===== src/rtl/qspi_cmd_ctrl.sv =====
`default_nettype none
// +--------------------------------------------------------------------------+
// | Module      : qspi_cmd_ctrl                                              |
// | Description : Command controller between the qspi block's RX/TX word     |
// |               FIFOs and a simple request/acknowledge memory port. It     |
// |               decodes framed WRITE / READ (and optionally STATUS)        |
// |               commands and moves data words to and from memory.          |
// | Revision    : 1.0 - initial release                                      |
// +--------------------------------------------------------------------------+
// | Ports                                                                    |
// |   clk, rst_n            : clock, asynchronous active-low reset           |
// |   start                 : one-cycle frame-start pulse (ncs falling edge) |
// |   rd_data/valid/ready   : RX fifo word, non-empty flag, pop strobe       |
// |   wr_data/valid/ready   : TX fifo word, has-space flag, push strobe      |
// |   mem_req/we/addr/wdata : memory request, held stable until mem_ack      |
// |   mem_ack/mem_rdata     : memory acknowledge and read data               |
// |   busy                  : controller not idle                            |
// |   err                   : one-cycle protocol-error pulse                 |
// | Frame: word0 = {op[15:12], 3'b0, nresp[8], len[7:0]} (len 0 = 256)       |
// |        word1 = start word address (WRITE / READ only)                    |
// | Build option: define QSPI_CTRL_STATUS_EN to enable the STATUS op and an  |
// |   8-bit saturating error counter; STATUS returns {8'h5A, err_cnt}.       |
// | ADDR_W must not exceed 16 (address comes from one RX word).              |
// +--------------------------------------------------------------------------+
module qspi_cmd_ctrl #(
    parameter int ADDR_W = 16
) (
    input  logic              clk,
    input  logic              rst_n,
    input  logic              start,
    input  logic [15:0]       rd_data,
    input  logic              rd_valid,
    output logic              rd_ready,
    output logic [15:0]       wr_data,
    input  logic              wr_valid,
    output logic              wr_ready,
    output logic              mem_req,
    output logic              mem_we,
    output logic [ADDR_W-1:0] mem_addr,
    output logic [15:0]       mem_wdata,
    input  logic              mem_ack,
    input  logic [15:0]       mem_rdata,
    output logic              busy,
    output logic              err
);

    localparam logic [3:0] c_IDLE    = 4'd0;
    localparam logic [3:0] c_HDR     = 4'd1;
    localparam logic [3:0] c_ADDR    = 4'd2;
    localparam logic [3:0] c_WR_DATA = 4'd3;
    localparam logic [3:0] c_WR_MEM  = 4'd4;
    localparam logic [3:0] c_RD_MEM  = 4'd5;
    localparam logic [3:0] c_RD_PUSH = 4'd6;
    localparam logic [3:0] c_DRAIN   = 4'd7;
    localparam logic [3:0] c_ABORT   = 4'd8;
`ifdef QSPI_CTRL_STATUS_EN
    localparam logic [3:0] c_STAT    = 4'd9;
    localparam logic [3:0] c_OP_STATUS = 4'd3;
`endif

    localparam logic [3:0] c_OP_WRITE = 4'd1;
    localparam logic [3:0] c_OP_READ  = 4'd2;

    localparam logic [ADDR_W-1:0] c_ADDR_INC = 1;

    logic [3:0]        r_state;
    logic              r_run;       // set one edge after reset release
    logic              r_is_write;
    logic [ADDR_W-1:0] r_addr;
    logic [8:0]        r_cnt;       // remaining words, 1..256
    logic [15:0]       r_wdata;
    logic [15:0]       r_hold;      // read data / status word awaiting push
    logic              r_err;

    logic              w_start;
    logic              w_rx_state;
    logic              w_hdr_wr;
    logic              w_hdr_rd;
    logic [8:0]        w_len;
    logic              w_last;

    // start is ignored on the first edge after reset release so that the
    // deassertion is seen synchronously before any frame is accepted.
    assign w_start = start & r_run;

    assign w_rx_state = (r_state == c_HDR) || (r_state == c_ADDR) ||
                        (r_state == c_WR_DATA) || (r_state == c_DRAIN);

    // Pops are suppressed in the start cycle: the state is about to be
    // replaced, so a word taken there would be lost.
    assign rd_ready  = rd_valid & ~w_start & w_rx_state;
    assign wr_ready  = wr_valid & ~w_start & (r_state == c_RD_PUSH);

    assign mem_req   = (r_state == c_WR_MEM) || (r_state == c_RD_MEM) ||
                       (r_state == c_ABORT);
    // r_is_write only changes in HDR, so direction stays stable in ABORT.
    assign mem_we    = mem_req & r_is_write;
    assign mem_addr  = r_addr;
    assign mem_wdata = r_wdata;
    assign wr_data   = r_hold;
    assign busy      = (r_state != c_IDLE);
    assign err       = r_err;

    assign w_hdr_wr = (rd_data[15:12] == c_OP_WRITE) &  rd_data[8];
    assign w_hdr_rd = (rd_data[15:12] == c_OP_READ)  & ~rd_data[8];
    assign w_len    = {(rd_data[7:0] == 8'd0), rd_data[7:0]};
    assign w_last   = (r_cnt == 9'd1);

`ifdef QSPI_CTRL_STATUS_EN
    logic       w_hdr_st;
    logic [7:0] r_err_cnt;

    assign w_hdr_st = (rd_data[15:12] == c_OP_STATUS) & ~rd_data[8];

    always_ff @(posedge clk or negedge rst_n) begin
        if (!rst_n) begin
            r_err_cnt <= 8'd0;
        end else if (r_err && (r_err_cnt != 8'hFF)) begin
            r_err_cnt <= r_err_cnt + 8'd1;
        end
    end
`endif

    always_ff @(posedge clk or negedge rst_n) begin
        if (!rst_n) begin
            r_state    <= c_IDLE;
            r_run      <= 1'b0;
            r_is_write <= 1'b0;
            r_addr     <= '0;
            r_cnt      <= 9'd0;
            r_wdata    <= 16'd0;
            r_hold     <= 16'd0;
            r_err      <= 1'b0;
        end else begin
            r_run <= 1'b1;
            r_err <= 1'b0;
            if (w_start && mem_req && !mem_ack) begin
                // An outstanding request must finish before the new frame.
                r_state <= c_ABORT;
            end else if (w_start) begin
                r_state <= c_HDR;
            end else begin
                case (r_state)
                    c_IDLE: begin
                        r_state <= c_IDLE;
                    end
                    c_HDR: begin
                        if (rd_ready) begin
                            r_is_write <= w_hdr_wr;
                            r_cnt      <= w_len;
                            if (w_hdr_wr || w_hdr_rd) begin
                                r_state <= c_ADDR;
                            end
`ifdef QSPI_CTRL_STATUS_EN
                            else if (w_hdr_st) begin
                                r_state <= c_STAT;
                            end
`endif
                            else begin
                                r_state <= c_DRAIN;
                                r_err   <= 1'b1;
                            end
                        end
                    end
                    c_ADDR: begin
                        if (rd_ready) begin
                            r_addr  <= rd_data[ADDR_W-1:0];
                            r_state <= r_is_write ? c_WR_DATA : c_RD_MEM;
                        end
                    end
                    c_WR_DATA: begin
                        if (rd_ready) begin
                            r_wdata <= rd_data;
                            r_state <= c_WR_MEM;
                        end
                    end
                    c_WR_MEM: begin
                        if (mem_ack) begin
                            r_addr  <= r_addr + c_ADDR_INC;
                            r_cnt   <= r_cnt - 9'd1;
                            r_state <= w_last ? c_IDLE : c_WR_DATA;
                        end
                    end
                    c_RD_MEM: begin
                        if (mem_ack) begin
                            r_hold  <= mem_rdata;
                            r_state <= c_RD_PUSH;
                        end
                    end
                    c_RD_PUSH: begin
                        if (wr_ready) begin
                            r_addr  <= r_addr + c_ADDR_INC;
                            r_cnt   <= r_cnt - 9'd1;
                            r_state <= w_last ? c_IDLE : c_RD_MEM;
                        end
                    end
`ifdef QSPI_CTRL_STATUS_EN
                    c_STAT: begin
                        // Status reuses the read push path as a one-word read.
                        r_hold  <= {8'h5A, r_err_cnt};
                        r_cnt   <= 9'd1;
                        r_state <= c_RD_PUSH;
                    end
`endif
                    c_DRAIN: begin
                        r_state <= c_DRAIN;
                    end
                    c_ABORT: begin
                        if (mem_ack) begin
                            r_state <= c_HDR;
                        end
                    end
                    default: begin
                        r_state <= c_IDLE;
                    end
                endcase
            end
        end
    end

endmodule
`default_nettype wire

===== config.mk =====
export PLATFORM = ihp-sg13g2
export DESIGN_NAME = qspi_cmd_ctrl
export DESIGN_NICKNAME = d
export VERILOG_FILES = /design/src/rtl/qspi_cmd_ctrl.sv
export SDC_FILE = /design/constraint.sdc
export NUM_CORES = 1
export LEC_CHECK = 0
export ABC_AREA = 0
export BUFFER_PORTS_ARGS = -buffer_cell sg13g2_buf_2
export CORE_MARGIN = 25
export CORE_UTILIZATION = 45
export CTS_BUF_LIST = sg13g2_buf_4
export DETAILED_ROUTE_END_ITERATION = 16
export PLACE_DENSITY = 0.7
export SYNTH_ARGS = -nofsm -noshare
export SYNTH_HDL_FRONTEND = slang
export SYNTH_SLANG_ARGS = --single-unit

===== constraint.sdc =====
create_clock -name clk -period 1.3 [get_ports clk]
set_input_delay 0.065 -clock clk [delete_from_list [all_inputs] [get_ports clk]]
set_output_delay 0.065 -clock clk [all_outputs]
set_load 0.02 [all_outputs]

After elaboration in Yosys (flattened, before gate mapping)
Cells that the tools add are included.
{"block": "word_totals", "ff_bits": 64, "inputBits": 38, "out_inout_bits": 54, "word_cells": 89}
{"block": "classes", "mux": 27, "bitwise_logic": 11, "n_reduce_logical": 19, "addsub": 2, "eq_ne": 22}
{"operator": "$mux 16", "n": 3}
{"operator": "$pmux 16 s3", "n": 1}
{"operator": "$mux 4", "n": 9}
{"operator": "$pmux 4 s8", "n": 1}
{"operator": "$ne 4x3->1 const B", "n": 7}
{"operator": "$mux 9", "n": 3}
{"operator": "$pmux 9 s3", "n": 1}
{"operator": "$add 16x1->16 const B", "n": 1}
{"operator": "$eq 4x3->1 const B", "n": 4}
{"operator": "$eq 4x2->1 const B", "n": 3}
{"operator": "$reduce_and 4->1", "n": 3}
{"operator": "$reduce_and 6->1", "n": 2}
{"operator": "$eq 9x1->1 const B", "n": 1}
{"operator": "$mux 3", "n": 3}
{"operator": "$sub 9x1->9 const B", "n": 1}
{"operator": "$and 1x1->1", "n": 8}
{"operator": "$eq 4x1->1 const B", "n": 2}
{"operator": "$logic_not 8->1", "n": 1}
{"operator": "$ne 2x2->1 const B", "n": 4}
{"operator": "$reduce_and 7->1", "n": 1}
{"operator": "$logic_or 1x1->1", "n": 6}
{"operator": "$reduce_bool 3->1", "n": 2}
{"operator": "$mux 1", "n": 5}
{"operator": "$eq 4x4->1 const B", "n": 1}
{"operator": "other kinds (5)", "n": 8}

Longest topological paths before layout
Gate-level depths: netlist (run 1).
{"block": "logic_depth", "depth_word": 9, "mapped_depth": 8}

Worst setup path after synthesis (run 1)
OpenSTA, ideal clock, no wires.
{"block": "synth_timing", "path_kind": "reg2reg", "start": "reg r_addr[2], in the netlist mem_addr[2]", "end": "reg r_addr[13], in the netlist mem_addr[13]", "required_ps": 1173, "slack_ps": 126, "stages_incl_launch_ff": 6, "synth_period_minus_slack_ps": 1174, "t_arrival_ps": 1047, "cell_sequence": "dfrbpq_1 -> nand4_1 -> nor4_1 -> nand3_1 -> o21ai_1 -> a22oi_1"}
{"block": "synth_via", "elab_chain_len": 3}
{"element": "from (decl)", "line_no": "69", "source": "logic [ADDR_W-1:0] r_addr;"}
{"element": "from (signal assigned)", "line_no": "167", "source": "r_addr <= rd_data[ADDR_W-1:0];"}
{"element": "from (signal assigned)", "line_no": "179", "source": "r_addr <= r_addr + c_ADDR_INC;"}
{"element": "from (signal assigned)", "line_no": "192", "source": "r_addr <= r_addr + c_ADDR_INC;"}
{"element": "$add 16x1->16 *", "line_no": "179, 192"}
{"element": "$mux 16 (on tied branches)", "line_no": "191, 178"}
{"element": "$pmux 16 s3 *", "line_no": "143", "source": "case (r_state)"}
Every way passes the cells marked *; elsewhere a longest branch is shown, timed or not. The select of a mux whose other input is x is not followed.
A chain may end at the register's enable or synchronous reset.

Worst setup path after layout (run 1)
{"block": "layout_timing", "start": "reg r_state[0]", "end": "out mem_we"}
{"block": "layout_via", "elab_chain_len": 4}
{"element": "from (decl)", "line_no": "66", "source": "logic [3:0] r_state;"}
{"element": "from (signal assigned)", "line_no": "126", "source": "r_state <= c_IDLE;"}
{"element": "from (signal assigned)", "line_no": "139", "source": "r_state <= c_ABORT;"}
{"element": "from (signal assigned)", "line_no": "141", "source": "r_state <= c_HDR;"}
{"element": "$eq 4x3->1", "line_no": "94", "source": "assign mem_req = (r_state == c_WR_MEM) || (r_state == c_RD_MEM) ||"}
{"element": "$logic_or 1x1->1", "line_no": "94"}
{"element": "$logic_or 1x1->1 *", "line_no": "94"}
{"element": "$and 1x1->1 *", "line_no": "97", "source": "assign mem_we = mem_req & r_is_write;"}
{"element": "to (decl)", "line_no": "38", "source": "output logic mem_we,"}
Every way passes the cells marked *; elsewhere a longest branch is shown, timed or not.

==> metrics.yaml, run 1 <==
run_status:
  outcome: "finished, violations left"
  violations: "fanout limit"
yosys:
  synth_compound_area_share_pct: 15.4
  synth_most_common_cell: "dfrbpq_1"
  yosysUniqueCellTypes: 34
  avgSynthCellArea_um2: 17.6
  synth-simple-area-share_pct: 17.6
  ys_ff_latch: 64
  muxShareOfSynthArea_pct: 9.87
  yosysSeqAreaShare_pct: 51.7
  netlist.area_leader.share_pct: 51.7
  synth_comb_area_leader: "simple AND/OR/NAND/NOR gates"
  ys.flop_type: "dfrbpq_1"
  synthTopCellsByCount: "dfrbpq_1, o21ai_1, mux2_1"
  yosys.area.top_type: "dfrbpq_1"
  ys_warn_count: 1
  synth_cells: 344
  synth_xor_area_share_pct: 0.239
  ys_top_cells_by_area: "dfrbpq_1, mux2_1, o21ai_1"
  syn_area_um2: 6070
  synthesis.nets: 382
global_route:
  antenna_found_initial: 0
  grt_max_degree: 17
  grt_pass1_vias: 3255
  grt_overflow: 0
  track_usage_pct: 6.91
  grt_pass1_wl_mm: 22.0
pwr:
  power.share.combinational_pct: 39.6
  power_frac_seq_pct: 49.8
  ir_worst_vdd_mv: 14.3
  powerDensity_nw_per_um2: 1100
  switching_share_pct: 32.4
  power_switching_mw: 2.81
  intPower_mw: 5.86
  p_leak_nw: 373
  p_clk_share_pct: 10.7
clocking:
  clock_path_buffers: 2
  cts-root-buf: "buf_4"
  htree_levels: 4
  insertion_delay_ns: 0.28
  cts_tree: "built"
  cts.sinks: 64
  numCtsBuffers: 17
  cts.clk_slew.worst_paths_ns: 0.04
cells_and_area:
  area_delta_synth_final_pct: 29.6
  diodes: 0
  fill_cells: 717
  drive_gt1_share_pct: 26.5
  finalNonFillerCells: 513
  multi_input_area_um2: 2650
  nets: 553
  layout.area.seq_um2: 3140
routing:
  drt_first_pass_iters: 4
  via_per_inst: 6.13
  num_vias: 3145
  final_antenna_net_count: 0
  drt-wirelength-per-cell_um: 27.8
  wl_mm: 14.3
  remaining_drc_errors: 0
  drt_iter0_drc: 219
sta:
  max_freq_ghz: 0.831
  hold_slack_ns: 0.0294
  finalHoldViolCount: 0
  period_minus_slack_ns: 1.20
  final.setup_skew_ns: 0.00621
  timing.final.ws_setup_ns: 0.0972
  slew_violations: 0
  min_period_over_period_pct: 92.5
  worst_slew_pin_slew_ns: 0.266
  setup_viol: 0
  setup_tns_ns: 0
  relSlewSlack_pct: 89.4
  drv_fanout: 1
floorplanning:
  tap_cells: 0
  start_util_pct: 46.3
  num_rows: 30
  fp.dieW_um: 166
  ios: 92
  fp.dieArea_um2: 27600
  core_area_um2: 13100
  die_height_um: 166
critical_path:
  cp-startpoint: "r_state[0]"
  critPathRequiredTime_ns: 1.24
  critPathBufInv: 2
  cpPeakStageDelay_ns: 0.19
  crit_family: "simple AND/OR/NAND/NOR gates"
  path_depth: 6
  critPathKind: "flip-flop to output pin"
  end_kind: "output pin"
  r2r-start: "r_state[1]"
  cp_max_fo: 8
  crit_chain: "buf_2 -> nor2_1 -> a21o_1 -> and2_1 -> and2_1 -> buf_2"
  endpoint: "mem_we"
  start_kind: "flip-flop"
  timing.reg2reg.setup_slack_ns: 0.1
  arrival_ns: 1.14
  regToRegEndpoint: "mem_addr[14]"
  cp_slowest_cell: "dfrbpq_1"
  r2r_cells: 7
placement:
  place_ws_ns: 0.0207
  gp_congestion: 0.493
  port_buffers: 91
  dpl.cell_count: 463
  place_hpwl_mm: 10.8
flow_run:
  cap_violations: 0
hold_path:
  hold_path.class: "primary input to flip-flop"
worst reg2reg max path: cells and delay by family (launching register included):
kind            cells  stage delay [ns]
compound gates      2             0.18
buf+inv             2             0.27
flops               1             0.25
mux                 1             0.18
simple gates        2             0.20
what timing repair did:
| item | CTS | global route |
|---|---|---|
| gates resized for setup | 2 | 6 |
| setup buffers | 2 | 2 |
| hold buffers | 24 | 5 |
| endpoints found under the setup margin | 2 | 25 |
| pin swaps | 1 | 0 |
| hold endpoints to repair | 27 | 5 |
worst min-delay path by stage:
stage / startpoint / endpoint / cells past startpoint
6_report: rd_data[2] / mem_wdata[2] / 2
3_5_place_dp: mem_rdata[12] / wr_data[12] / 2
4_1_cts: rd_data[12] / mem_wdata[12] / 2
3_3_place_gp: mem_rdata[3] / wr_data[3] / 2
2_1_floorplan: rst_n / err / 0
5_1_grt: rd_data[2] / mem_wdata[2] / 2
cell families after synthesis:
kind of cell | count (synthesis)
mux | 33
simple gates | 115
compound gates | 94
flops | 64
buf+inv | 36
xor+xnor | 1
other cells | 1
power groups by stage:
stage / sequential [mW] / clock, mW / combinational, mW
CTS: 4.32 / 0.953 / 3.38
finish: 4.31 / 0.923 / 3.43
global route: 4.41 / 1.03 / 3.75
detailed placement: 4.34 / 0 / 3.31
floorplan: 4.63 / 0 / 1.76
global placement: 4.32 / 0 / 3.24
registers in the layout (all words and copies together), names as in the netlist:
register and cells:
err 1, mem_addr 16, wr_data 16, mem_wdata 16, r_state 4, r_cnt 9, r_is_write 1, r_run 1
cells in the final DEF, fill, tap and decap left out, drive strengths merged, types with 4 or more instances in the layout:
master       count
a221oi           4
and2            12
nand2           16
a22oi           14
o21ai           42
a21o             9
nand2b           9
dlygate4sd3     29
dfrbpq          64
buf            159
and4             4
a21oi           25
mux2            33
nand3           12
nor2            26
nor3            11
nor4             8
inv             17
nand4            8
final cells by class:
| cell class | count | share of cell area, % |
|---|---|---|
| multi-input combinational | 243 | 33.7 |
| tie | 1 | 0.0923 |
| clock buffer | 17 | 3.14 |
| timing repair buffer | 171 | 22.0 |
| sequential | 64 | 39.9 |
| inverter | 17 | 1.18 |
metrics by stage:
stage	utilization (%)	total power, mW	instance area [um2]
3_3_place_gp	53.9	7.56	7070
4_1_cts	58.9	8.66	7730
3_5_place_dp	53.9	7.65	7070
5_1_grt	59.9	9.19	7860
2_1_floorplan	-	6.39	6070
6_report	59.9	8.67	7860
metal layers:
metal   wire length (um)  share of wire [%]  up-vias  global-route usage (%)
Metal4               353                2.5        3                       0
Metal5                 9              0.063        -                       0
Metal3              5540                 39       85                    9.98
Metal1                 -                  -     1626                       -
Metal2              8360                 59     1431                    18.7
No activity file was read; power rests on OpenSTA's default activity.
==> run 2: changes to the inputs <==
CORE_UTILIZATION = 35   (was 45)
PLACE_DENSITY = not set   (was 0.7)
==> run 2 against run 1 <==
  * The run still ends with fanout limit unresolved
  * Highest routed layer is now Metal4
  * Flip-flop and latch count stayed put
  * Worst hold slack got worse by 0.0021 ns
  * Non-clock buffer count up 5
  * Critical path type is now flip-flop to flip-flop
  * Via count shrank 2.2%
==> metrics.yaml, run 2 (synthesis results as in run 1) <==
clocking:
  cts_setup_buffers: 0
  cts.sinks: 64
  cts.clk_slew.worst_paths_ns: 0.04
  insertion_delay_ns: 0.28
  numCtsBuffers: 17
  clock_path_buffers: 2
  htree_levels: 4
  cts-root-buf: "buf_4"
  cts_tree: "built"
critical_path:
  critPathKind: "flip-flop to flip-flop"
  cp_max_fo: 8
  timing.reg2reg.setup_slack_ns: 0.08
  cpPeakStageDelay_ns: 0.28
  crit_chain: "nor2b_2 -> and4_1 -> buf_2 -> mux2_1"
  regToRegEndpoint: "wr_data[8]"
  cp_slowest_cell: "dfrbpq_1"
  start_kind: "flip-flop"
  end_kind: "flip-flop"
  arrival_ns: 1.38
  endpoint: "wr_data[8]"
  r2r-start: "r_state[0]"
  r2r_cells: 4
  critPathRequiredTime_ns: 1.46
  cp-startpoint: "r_state[0]"
hold_path:
  hold_path.class: "primary input to flip-flop"
routing:
  drt_iter0_drc: 163
  via_per_inst: 5.94
  drt-wirelength-per-cell_um: 27.5
  final_antenna_net_count: 0
  wl_metal4_um: 195
  wl_metal3_mm: 6.26
  drt_first_pass_iters: 4
  remaining_drc_errors: 0
  num_vias: 3075
  metal2Wirelength_mm: 7.79
  wl_mm: 14.3
sta:
  worst_slew_pin_slew_ns: 0.284
  hold_slack_ns: 0.0273
  final.setup_skew_ns: 0.00370
  relSlewSlack_pct: 88.7
  setup_tns_ns: 0
  period_minus_slack_ns: 1.22
  grt_setup_unrepaired: "false"
  max_freq_ghz: 0.818
  min_period_over_period_pct: 94.0
  slew_violations: 0
  drv_fanout: 1
  setup_viol: 0
  finalHoldViolCount: 0
cells_and_area:
  nets: 558
  drive_gt1_share_pct: 26.4
  diodes: 0
  area_delta_synth_final_pct: 30.4
  final_common_cell: "buf_2"
  fill_cells: 997
  final_cell_mix: "buf_2, dfrbpq_1, o21ai_1"
  multi_input_area_um2: 2640
  layout.area.seq_um2: 3140
  fin_util_pct: 47.0
  finalNonFillerCells: 518
run_status:
  outcome: "finished, violations left"
  violations: "fanout limit"
placement:
  port_buffers: 91
  dpl.cell_count: 472
  place_hpwl_mm: 11.1
  gp_congestion: 0.500
floorplanning:
  fp.dieArea_um2: 33000
  num_rows: 34
  fp.dieW_um: 182
  start_util_pct: 36.0
  die_height_um: 182
  ios: 92
  core_area_um2: 16800
  tap_cells: 0
global_route:
  track_usage_pct: 5.85
  grt_pass1_wl_mm: 21.7
  grt_overflow: 0
  antenna_found_initial: 0
  grt_max_degree: 17
  grt_pass1_vias: 3161
pwr:
  ir_worst_vdd_mv: 8.95
  powerDensity_nw_per_um2: 1100
  p_leak_nw: 607
flow_run:
  cap_violations: 0
==> run 2: cell types whose count changed in the layout (fill, tap and decap cells not counted) <==
cell,before,now
buf_1,35,41
buf_2,103,100
nand2_2,1,2
nor2b_1,2,1
nor3_1,8,10
nor3_2,3,1
buf_8,1,2
dfrbpq_1,63,61
nor2b_2,1,2
dfrbpq_2,1,3
nand2_1,15,14
buf_4,20,21
==> run 2: worst min path at each step <==
stage	slack, ns	depth (start not counted)	start	endpoint
2_1_floorplan	0.16	0	rst_n	err
3_3_place_gp	0.25	2	mem_rdata[1]	wr_data[1]
3_5_place_dp	0.25	2	mem_rdata[1]	wr_data[1]
4_1_cts	0.001	2	rd_data[12]	mem_wdata[12]
5_1_grt	0.0003	2	rd_data[4]	mem_wdata[4]
6_report	0.03	2	rd_data[7]	mem_wdata[7]
==> run 2: worst max-delay path, delay by kind of cell (launching register included) <==
| kind | cells | cell delay, ns |
|---|---|---|
| multiplexers | 1 | 0.19 |
| AND/OR/NAND/NOR | 2 | 0.46 |
| buffers and inverters | 1 | 0.18 |
| flip-flops | 1 | 0.28 |
==> run 2: per-stage QoR <==
step / power (mW) / area (um2) / setup slack (ns)
CTS: 8.70 / 7800 / 0.0126
global placement: 7.66 / 7160 / 0.0827
floorplan: 6.39 / 6070 / 0.126
global route: 9.24 / 7910 / 0.000140
detailed placement: 7.72 / 7160 / 0.0536
finish: 8.70 / 7910 / 0.0775
==> run 2: metal layers <==
layer	vias to the layer above	share of wire, %	global-route usage [%]
Metal1	1630	-	-
Metal2	1394	55	14.6
Metal3	51	44	9.28
Metal4	0	1.4	0.0941
Metal5	-	0	0
==> run 2: area by class of cell <==
cell class	count	share of cell area, %
sequential	64	39.7
multi-input combinational	243	33.4
timing repair buffer	176	22.5
clock buffer	17	3.12
inverter	17	1.17
tie	1	0.0917
==> run 2: where the power goes <==
part | switching (mW) | internal (mW) | total (mW)
combinational | 1.90 | 1.53 | 3.43
clock | 0.450 | 0.474 | 0.925
sequential | 0.449 | 3.90 | 4.34
==> run 2: timing repair <==
item,in CTS,in global routing
hold endpoints to repair,25,5
endpoints found under the setup margin,0,38
gates resized for setup,0,10
hold buffers,24,5
==> run 3: changes to the inputs <==
PLACE_DENSITY = 0.54   (was not set)
==> run 3 against run 2 <==
  * The run still ends with fanout limit unresolved
  * Critical path depth is 2 higher
  * Global-route usage increased by 0.16 points
  * Fmax grew 2.7%
  * Sequential power is essentially flat
  * Largest power group unchanged
  * Highest routed layer unchanged
==> metrics.yaml, run 3 (synthesis results as in run 1) <==
run_status:
  outcome: "finished, violations left"
  violations: "fanout limit"
critical_path:
  path_depth: 6
  cp_max_fo: 6
  start_kind: "flip-flop"
  r2r_cells: 6
  crit_chain: "nand2b_2 -> nor3_2 -> or3_1 -> buf_1 -> o21ai_1 -> o21ai_1"
  regToRegEndpoint: "r_cnt[5]"
  arrival_ns: 1.34
  critPathRequiredTime_ns: 1.45
  critPathKind: "flip-flop to flip-flop"
  crit_family: "simple AND/OR/NAND/NOR gates"
  cpPeakStageDelay_ns: 0.23
  cpMostUsedCell: "o21ai_1"
  cp-startpoint: "r_state[3]"
  end_kind: "flip-flop"
  r2r-start: "r_state[3]"
  critPathBufInv: 1
  timing.reg2reg.setup_slack_ns: 0.11
  cp_slowest_cell: "dfrbpq_1"
floorplanning:
  start_util_pct: 36.0
  die_height_um: 182
  fp.dieW_um: 182
  core_area_um2: 16800
  fp.dieArea_um2: 33000
  tap_cells: 0
  ios: 92
  num_rows: 34
placement:
  place_ws_ns: 0.0632
  port_buffers: 91
  dpl_cell_area_um2: 7140
  place_hpwl_mm: 11.3
  gp_congestion: 0.511
sta:
  grt_setup_unrepaired: "false"
  timing.final.ws_setup_ns: 0.110
  setup_tns_ns: 0
  period_minus_slack_ns: 1.19
  worst_slew_pin_slew_ns: 0.285
  relSlewSlack_pct: 88.6
  finalHoldViolCount: 0
  drv_fanout: 1
  slew_violations: 0
  max_freq_ghz: 0.840
  final.setup_skew_ns: 0.00932
  min_period_over_period_pct: 91.6
  setup_viol: 0
hold_path:
  min-delay-start: "rd_data[7]"
  hold_depth: 2
  min_to: "mem_wdata[7]"
  hold_path.class: "primary input to flip-flop"
clocking:
  clock_path_buffers: 2
  cts.sinks: 64
  insertion_delay_ns: 0.28
  cts_tree: "built"
  numCtsBuffers: 17
  htree_levels: 4
  cts.clk_slew.worst_paths_ns: 0.04
  cts-root-buf: "buf_4"
global_route:
  antenna_found_initial: 0
  grt_pass1_vias: 3232
  grt_max_degree: 17
  grt_overflow: 0
  track_usage_pct: 6.01
  grt_pass1_wl_mm: 22.5
cells_and_area:
  design_area_um2: 7990
  drive_gt1_share_pct: 26.7
  diodes: 0
  final_cell_mix: "buf_2, dfrbpq_1, o21ai_1"
  final_common_cell: "buf_2"
  fin_util_pct: 47.4
  nets: 564
  area_delta_synth_final_pct: 31.6
routing:
  wl_metal3_mm: 6.15
  wl_metal4_um: 285
  drt_first_pass_iters: 4
  remaining_drc_errors: 0
  final_antenna_net_count: 0
  via_per_inst: 6.02
  drt-wirelength-per-cell_um: 27.6
  wl_mm: 14.5
  metal2Wirelength_mm: 8.04
  num_vias: 3152
  drt_iter0_drc: 197
pwr:
  ir_worst_vdd_mv: 9.17
  intPower_mw: 5.94
  switching_share_pct: 32.0
  p_clk_share_pct: 10.6
  powerDensity_nw_per_um2: 1090
  power_switching_mw: 2.80
  power.total_mw: 8.74
  power.share.combinational_pct: 40.0
  power_frac_seq_pct: 49.3
  p_leak_nw: 601
flow_run:
  cap_violations: 0
-- run 3: cell types whose count changed in the layout (fill, tap and decap cells not counted), sizes merged --
cell,previous run,this run
buf,164,167
dlygate4sd3,29,32
-- run 3: timing repair --
action                                  4_1_cts  5_1_grt
endpoints found under the setup margin        1        9
hold buffers                                 27        5
pin swaps                                     0        6
hold endpoints to repair                     29        5
gates resized for setup                       1        7
setup buffers                                 0        4
-- run 3: worst reg2reg max path, stage delays in order (launching register included) --
cell and delay, ns:
dfrbpq_1 0.23, nand2b_2 0.19, nor3_2 0.16, or3_1 0.20, buf_1 0.16, o21ai_1 0.09
o21ai_1 0.04
-- run 3: metrics by stage --
| stage | cells | hold WS, ns |
|---|---|---|
| after floorplan | 344 | 0.162 |
| after global placement | 471 | 0.254 |
| after detailed placement | 471 | 0.255 |
| after CTS | 515 | 0.000541 |
| after global routing | 524 | 0.00425 |
| final | 524 | 0.0287 |
-- run 3: area by class of cell --
cell class                      instances  area (um2)
Inverter                               17        92.5
Clock buffer                           17         247
Fill cell                            1012        8850
Tie cell                                1        7.26
Timing Repair Buffer                  182        1870
Multi-Input combinational cell        243        2630
Sequential cell                        64        3140
-- run 3: power groups by stage --
stage	registers, mW	clock network [mW]	logic (mW)
2_1_floorplan	4.63	0	1.76
3_3_place_gp	4.33	0	3.35
3_5_place_dp	4.34	0	3.36
4_1_cts	4.31	0.969	3.42
5_1_grt	4.41	1.04	3.85
6_report	4.31	0.928	3.50
-- run 3: worst max path at each step --
stage / slack (ns) / end
after floorplan: 0.13 / mem_addr[13]
after global placement: 0.07 / r_state[1]
after detailed placement: 0.06 / mem_addr[10]
after CTS: 0.04 / wr_ready
after global routing: 0.005 / r_cnt[0]
final: 0.11 / r_cnt[5]
-- run 3: layer usage --
layer   up-vias  share of wire [%]  global-route usage [%]
Metal2     1447                 56                    15.4
Metal1     1646                  -                       -
Metal3       59                 42                    9.22
Metal4        0                2.0                   0.134
Metal5        -                  0                       0
